$ cat config.mk
export PLATFORM = asap7
export DESIGN_NAME = tty_out
export DESIGN_NICKNAME = d
export VERILOG_FILES = /design/src/rtl/mix_pkg.sv /design/src/rtl/tty_out_uart_tx_byte.sv /design/src/rtl/tty_out.sv
export SDC_FILE = /design/constraint.sdc
export NUM_CORES = 1
export LEC_CHECK = 0
export ABC_AREA = 1
export BUFFER_PORTS_ARGS = -buffer_cell BUFx2_ASAP7_75t_R
export CAP_MARGIN = 20
export CELL_PAD_IN_SITES_DETAIL_PLACEMENT = 1
export CELL_PAD_IN_SITES_GLOBAL_PLACEMENT = 2
export CORE_MARGIN = 0.75
export CORE_UTILIZATION = 34
export CORNER = BC
export CTS_CLUSTER_DIAMETER = 5
export DETAILED_ROUTE_END_ITERATION = 8
export PLACE_DENSITY_LB_ADDON = 0.3
export SKIP_LAST_GASP = 1
export SLEW_MARGIN = 20
export SYNTH_ARGS = -nofsm -noshare
export SYNTH_HDL_FRONTEND = slang
export SYNTH_SLANG_ARGS = --single-unit
$ cat constraint.sdc
# times in ps, capacitances in fF
create_clock -name clk -period 270 [get_ports clk]
set_clock_uncertainty 20 [all_clocks]
set_input_delay 54 -clock clk [delete_from_list [all_inputs] [get_ports clk]]
set_output_delay 54 -clock clk [all_outputs]
set_load 5 [all_outputs]
$ cat src/rtl/mix_pkg.sv
// mix_pkg: state encoding, control characters and MIX-to-ASCII table for tty_out (rev 1.0)
`default_nettype none

package mix_pkg;

    typedef enum logic [2:0] {
        ST_IDLE  = 3'd0,
        ST_FETCH = 3'd1,
        ST_SEND  = 3'd2,
        ST_CR    = 3'd3,
        ST_LF    = 3'd4
    } tty_state_t;

    localparam logic [7:0] ASCII_CR = 8'h0D;
    localparam logic [7:0] ASCII_LF = 8'h0A;

    function automatic logic [7:0] mix_to_ascii(input logic [5:0] code);
        logic [7:0] c;
        logic [7:0] r;
        c = {2'b00, code};
        if (code == 6'd0)        r = 8'h20;
        else if (code <= 6'd9)   r = c + 8'h40;
        else if (code == 6'd10)  r = 8'h7E;
        else if (code <= 6'd19)  r = c + 8'h3F;
        else if (code == 6'd20)  r = 8'h5B;
        else if (code == 6'd21)  r = 8'h5D;
        else if (code <= 6'd29)  r = c + 8'h3D;
        else if (code <= 6'd39)  r = c + 8'h12;
        else begin
            case (code)
                6'd40:   r = 8'h2E;
                6'd41:   r = 8'h2C;
                6'd42:   r = 8'h28;
                6'd43:   r = 8'h29;
                6'd44:   r = 8'h2B;
                6'd45:   r = 8'h2D;
                6'd46:   r = 8'h2A;
                6'd47:   r = 8'h2F;
                6'd48:   r = 8'h3D;
                6'd49:   r = 8'h24;
                6'd50:   r = 8'h3C;
                6'd51:   r = 8'h3E;
                6'd52:   r = 8'h40;
                6'd53:   r = 8'h3B;
                6'd54:   r = 8'h3A;
                6'd55:   r = 8'h27;
                default: r = 8'h3F;
            endcase
        end
        return r;
    endfunction

endpackage

`default_nettype wire

$ cat src/rtl/tty_out_uart_tx_byte.sv
// uart_tx_byte: 8N1 serializer; ready is also high in the last stop-bit cycle so frames can abut (rev 1.0)
`default_nettype none

module uart_tx_byte #(
    parameter int BAUD_DIV = 104
) (
    input  logic       clk,
    input  logic       reset,
    input  logic [7:0] data,
    input  logic       send,
    output logic       ready,
    output logic       tx
);

    localparam int CNT_W = (BAUD_DIV > 1) ? $clog2(BAUD_DIV) : 1;
    localparam logic [CNT_W-1:0] CNT_LAST = CNT_W'(BAUD_DIV - 1);

    logic             active_q, active_d;
    logic             tx_q, tx_d;
    logic [8:0]       frame_q, frame_d;
    logic [3:0]       bits_q, bits_d;
    logic [CNT_W-1:0] cnt_q, cnt_d;
    logic             bit_end;

    assign bit_end = (cnt_q == CNT_LAST);
    assign ready   = !active_q || (bit_end && (bits_q == 4'd0));
    assign tx      = tx_q;

    always_ff @(posedge clk) begin
        if (reset) begin
            active_q <= 1'b0;
            tx_q     <= 1'b1;
            frame_q  <= '0;
            bits_q   <= '0;
            cnt_q    <= '0;
        end else begin
            active_q <= active_d;
            tx_q     <= tx_d;
            frame_q  <= frame_d;
            bits_q   <= bits_d;
            cnt_q    <= cnt_d;
        end
    end

    // frame_q holds the bits still to go out: data LSB first, then the stop bit
    always_comb begin
        active_d = active_q;
        tx_d     = tx_q;
        frame_d  = frame_q;
        bits_d   = bits_q;
        cnt_d    = cnt_q;
        if (ready && send) begin
            active_d = 1'b1;
            tx_d     = 1'b0;
            frame_d  = {1'b1, data};
            bits_d   = 4'd9;
            cnt_d    = '0;
        end else if (active_q) begin
            if (bit_end) begin
                cnt_d = '0;
                if (bits_q == 4'd0) begin
                    active_d = 1'b0;
                end else begin
                    tx_d    = frame_q[0];
                    frame_d = {1'b1, frame_q[8:1]};
                    bits_d  = bits_q - 4'd1;
                end
            end else begin
                cnt_d = cnt_q + 1'b1;
            end
        end
    end

endmodule

`default_nettype wire

$ cat src/rtl/tty_out.sv
// tty_out: MIX unit 19 block output; steals memory reads, prints 5 chars per word, ends with CR LF (rev 1.0)
`default_nettype none

module tty_out
    import mix_pkg::*;
#(
    parameter int BAUD_DIV = 104,
    parameter int WORDS    = 14
) (
    input  logic        clk,
    input  logic        reset,
    input  logic        start,
    input  logic [11:0] addressin,
    output logic        stop,
    output logic        busy,
    output logic        request,
    output logic [11:0] addressout,
    input  logic        load,
    input  logic [29:0] in,
    output logic        tx
);

    localparam int WORD_W = (WORDS > 1) ? $clog2(WORDS + 1) : 1;
    localparam logic [WORD_W-1:0] WORD_LAST = WORD_W'(WORDS - 1);

    tty_state_t        state_q, state_d;
    logic [11:0]       addr_q, addr_d;
    logic [WORD_W-1:0] word_q, word_d;
    logic [29:0]       shift_q, shift_d;
    logic [2:0]        chars_q, chars_d;
    logic              stop_q;

    logic              uart_send;
    logic              uart_ready;
    logic [7:0]        uart_data;

    uart_tx_byte #(
        .BAUD_DIV(BAUD_DIV)
    ) u_uart (
        .clk  (clk),
        .reset(reset),
        .data (uart_data),
        .send (uart_send),
        .ready(uart_ready),
        .tx   (tx)
    );

    always_ff @(posedge clk) begin
        if (reset) begin
            state_q <= ST_IDLE;
            addr_q  <= '0;
            word_q  <= '0;
            shift_q <= '0;
            chars_q <= '0;
            stop_q  <= 1'b0;
        end else begin
            state_q <= state_d;
            addr_q  <= addr_d;
            word_q  <= word_d;
            shift_q <= shift_d;
            chars_q <= chars_d;
            stop_q  <= start;
        end
    end

    // The first character leaves in the load cycle, so shift_q keeps only
    // the four that remain and chars_q counts them down.
    always_comb begin
        state_d = state_q;
        addr_d  = addr_q;
        word_d  = word_q;
        shift_d = shift_q;
        chars_d = chars_q;
        case (state_q)
            ST_IDLE: begin
                if (start) begin
                    addr_d  = addressin;
                    word_d  = '0;
                    state_d = ST_FETCH;
                end
            end
            ST_FETCH: begin
                if (load) begin
                    shift_d = {in[23:0], 6'b0};
                    chars_d = 3'd4;
                    state_d = ST_SEND;
                end
            end
            ST_SEND: begin
                if (uart_ready) begin
                    if (chars_q != 3'd0) begin
                        shift_d = {shift_q[23:0], 6'b0};
                        chars_d = chars_q - 3'd1;
                    end else begin
                        word_d  = word_q + 1'b1;
                        addr_d  = addr_q + 12'd1;
                        state_d = (word_q == WORD_LAST) ? ST_CR : ST_FETCH;
                    end
                end
            end
            ST_CR: begin
                if (uart_ready) state_d = ST_LF;
            end
            ST_LF: begin
                if (uart_ready) state_d = ST_IDLE;
            end
            default: state_d = ST_IDLE;
        endcase
    end

    // CR is launched from SEND and LF from CR so that every frame abuts the last
    always_comb begin
        request   = (state_q == ST_FETCH);
        busy      = (state_q != ST_IDLE);
        uart_send = 1'b0;
        uart_data = mix_to_ascii(shift_q[29:24]);
        case (state_q)
            ST_FETCH: begin
                uart_send = load;
                uart_data = mix_to_ascii(in[29:24]);
            end
            ST_SEND: begin
                if (uart_ready) begin
                    if (chars_q != 3'd0) begin
                        uart_send = 1'b1;
                    end else if (word_q == WORD_LAST) begin
                        uart_send = 1'b1;
                        uart_data = ASCII_CR;
                    end
                end
            end
            ST_CR: begin
                uart_send = uart_ready;
                uart_data = ASCII_LF;
            end
            default: ;
        endcase
    end

    assign stop       = stop_q;
    assign addressout = addr_q;

endmodule

`default_nettype wire

==> run summary <==
Run status = finished, final reports clean
Die area = 289 um^2
Setup TNS = 0 ps
# clock sinks = 76
Detailed-route DRC error count = 0
Critical path fanouts, max = 8
DRT iter0 DRCs = 110
Die width = 17.0 um
R2R Setup Slk = 2 ps
Clock transition at the registers of the reported paths = 20 ps
Leading cell type in the layout, fill and taps excluded = NAND2x1
WL M4 = 70 um
Max VDD drop = 6.88 mV
Vias in the first global route = 6200
Initial DRT Pass Iterations = 3
Top post-synthesis cells by area = DFFHQNx1, NAND2x1, NOR2x1, AOI21x1, OAI21x1
Hold depth = 3
Final Wtd Congestion = 0.556
Global-route wire length before repair = 2910 um
Synth Warn # = 1
Dominant cell type by area after synthesis = DFFHQNx1
Most frequent cell on the critical path = NOR2x2
Clock Latency Late Sink = 50 ps
Post-layout net count = 865
Final Hold Viols = 0
Area delta synth->final = 16.1%
Wire per inst = 1.86 um
Row count = 57
Hpwl dp = 1420 um
Design Area, Final = 94.9 um^2
Most frequent cells in the layout = NAND2x1, INVx1, NOR2x1, DFFHQNx1, AO21x1
TritonCTS clock tree = done
Initial core utilization = 34.3%
Fin. max-slew vios = 0
GRT Residual Overflow = 0
CORE AREA = 239 um^2
Largest family of logic cells by synthesized area = simple AND/OR/NAND/NOR gates
Final min period = 268 ps
Switching share of total power = 45.4%
Unrepaired setup endpoints after global routing = true
Combinational Power Share = 62.1%
Antenna viol nets, final = 0
Simple-Gate Fraction of Synth Area = 32.9%
XOR/XNOR Fraction of Synth Area = 0.981%
CP startpoint kind = flip-flop
Hold WC Path Type = in2reg
Yosys cell types = 31
Fraction of layout cells with a size suffix above 1 = 30.5%
Placed instance area = 91.7 um^2
Worst path cell trace = AND2x4 > NAND2x2 > NOR2x2 > NOR2x2 > AOI21x1 > INVx2 > NAND2x1 > NAND2x1 > INVx2 > NAND2x2 > NOR2x2 > AND2x4 > INVx3
Crit path largest cell delay = 51 ps
Syn_nets = 768
FF+latch count, synth = 76
Critical path endpoint category = flip-flop
Cts bufs inserted = 9
Top cell type's share of synthesized area = 27.1%
Longest Clk Path Bufs = 2
Adder-cell share of the synthesized area = 0%
Worst R2R Path Depth = 13
Post-Syn Instances = 722
Pwr dens = 31200 mW/mm^2
Clock network fraction of total power = 12.6%
Post-synthesis sequential area ratio = 27.1%
Setup CP Type = reg2reg
Vias/cell = 6.55
CP arrival = 289 ps
Port Buffers = 61
Avg Cell Area, Syn = 0.113 um^2
Max-capacitance violation count = 0
Detailed-route via count = 6133
Root buf cell = BUFx4
Critical path's slowest cell = DFFHQNx2
Drt total wl = 1750 um
Worst Tran Pin Value = 70.6 ps
Crit share post-route = 99.2%
Worst reg2reg startpoint = state_q[0]
Hold path startpoint = addressin[0]
Max_slew headroom = 77.9%
# diodes = 0
Post-synthesis compound-gate area fraction = 30.9%
Chip Height = 17.0 um
FMAX = 3.73 GHz
Gr usage total = 7.75%
Internal = 1.62 mW
Sequential power share = 25.4%
I/O pin count = 62
M2 WL = 743 um
Setup Viol. Count Final = 0
M3 wire len = 894 um
Psw = 1.34 mW
Synth Cell Area = 81.8 um^2
Leak Pwr = 60.1 nW
Worst endpoint required time = 291 ps
H-Tree Depth = 3
Worst hold path endpoint = addressout[0]
Pin count of the biggest net entering global routing = 32
[kinds of logic (layout without fill, tap and decap cells)]
logic type,Yosys count,after routing
simple gates,286,286
compound gates,233,233
buf+inv,122,223
flops,76,76
xor+xnor,5,5
[state kept, by name (all words and copies together), names as in the netlist, named ones only]
register,count
word_q,4
u_uart.tx,1
u_uart.cnt_q,7
shift_q,24
chars_q,3
addressout,12
u_uart.bits_q,4
stop,1
u_uart.active_q,1
state_q,3
u_uart.frame_q,9
[through the flow]
stage	power [mW]	std cells	setup slack, ps	hold slack, ps	utilization, %
floorplan	2.27	722	-1.50	14.8	-
global placement	2.56	916	-1.56	15.8	38.5
detailed placement	2.58	916	-5.07	16.1	38.5
CTS	2.96	935	0.163	2.77	39.7
global route	3.08	937	-9.81	2.26	39.8
finish	2.96	937	2.14	4.91	39.8
[layout make-up]
cell class                 instances  area (um^2)
fill                            1555          144
tap                              114         3.32
timing repair buffer             119         9.84
inverter                          89         4.08
sequential                        76         22.2
clock inverter                     2        0.423
multi-input combinational        524         53.0
clock buffer                      13         2.03
[Yosys cell counts, drive strengths merged]
library cell,count
NAND2,115
NOR2,91
INV,89
DFFHQN,76
AO21,62
AOI21,60
OAI21,49
OA21,44
AND2,34
BUF,33
AND3,30
NAND3,9
OA211,7
AOI211,6
XOR2,4
AND4,3
AO32,2
NOR3,2
AND5,1
AO221,1
AOI221,1
AOI22,1
OR3,1
XNOR2,1
[worst max-delay path, delay by kind of cell (launching register included)]
kind            cells  cell delay (ps)
buf+inv             3               41
compound gates      1               19
flops               1               51
simple gates        9              125
[layer usage]
| metal | share of wire [%] | vias up | GRT usage (%) |
|---|---|---|---|
| M1 | - | 2546 | - |
| M2 | 43 | 3358 | 17.7 |
| M3 | 51 | 176 | 16.4 |
| M4 | 4.0 | 53 | 1.90 |
| M5 | 2.1 | 0 | 1.52 |
| M6 | 0 | 0 | 0 |
| M7 | 0 | - | 0 |
[how the worst max path moves through the flow]
stage	from	to	slack (ps)	cells past startpoint
after floorplan	state_q[2]	flip-flop	-2	14
after global placement	state_q[0]	flip-flop	-2	13
after detailed placement	state_q[0]	flip-flop	-5	13
after CTS	state_q[2]	flip-flop	0.2	13
after global routing	state_q[0]	flip-flop	-10	13
final	state_q[0]	flip-flop	2	13
[power by group through the flow]
stage | registers, mW | clock network [mW] | logic, mW
after floorplan | 0.752 | 0 | 1.52
after CTS | 0.752 | 0.376 | 1.83
after global routing | 0.758 | 0.391 | 1.93
after detailed placement | 0.770 | 0 | 1.81
after global placement | 0.769 | 0 | 1.80
final | 0.750 | 0.372 | 1.83
[repair_timing]
action	CTS	global route
setup buffers	3	2
pin swaps	5	10
endpoints found under the setup margin	3	11
gates resized for setup	1	4
hold endpoints to repair	1	0
hold buffers	1	0
(Power assumes the default switching activity.)
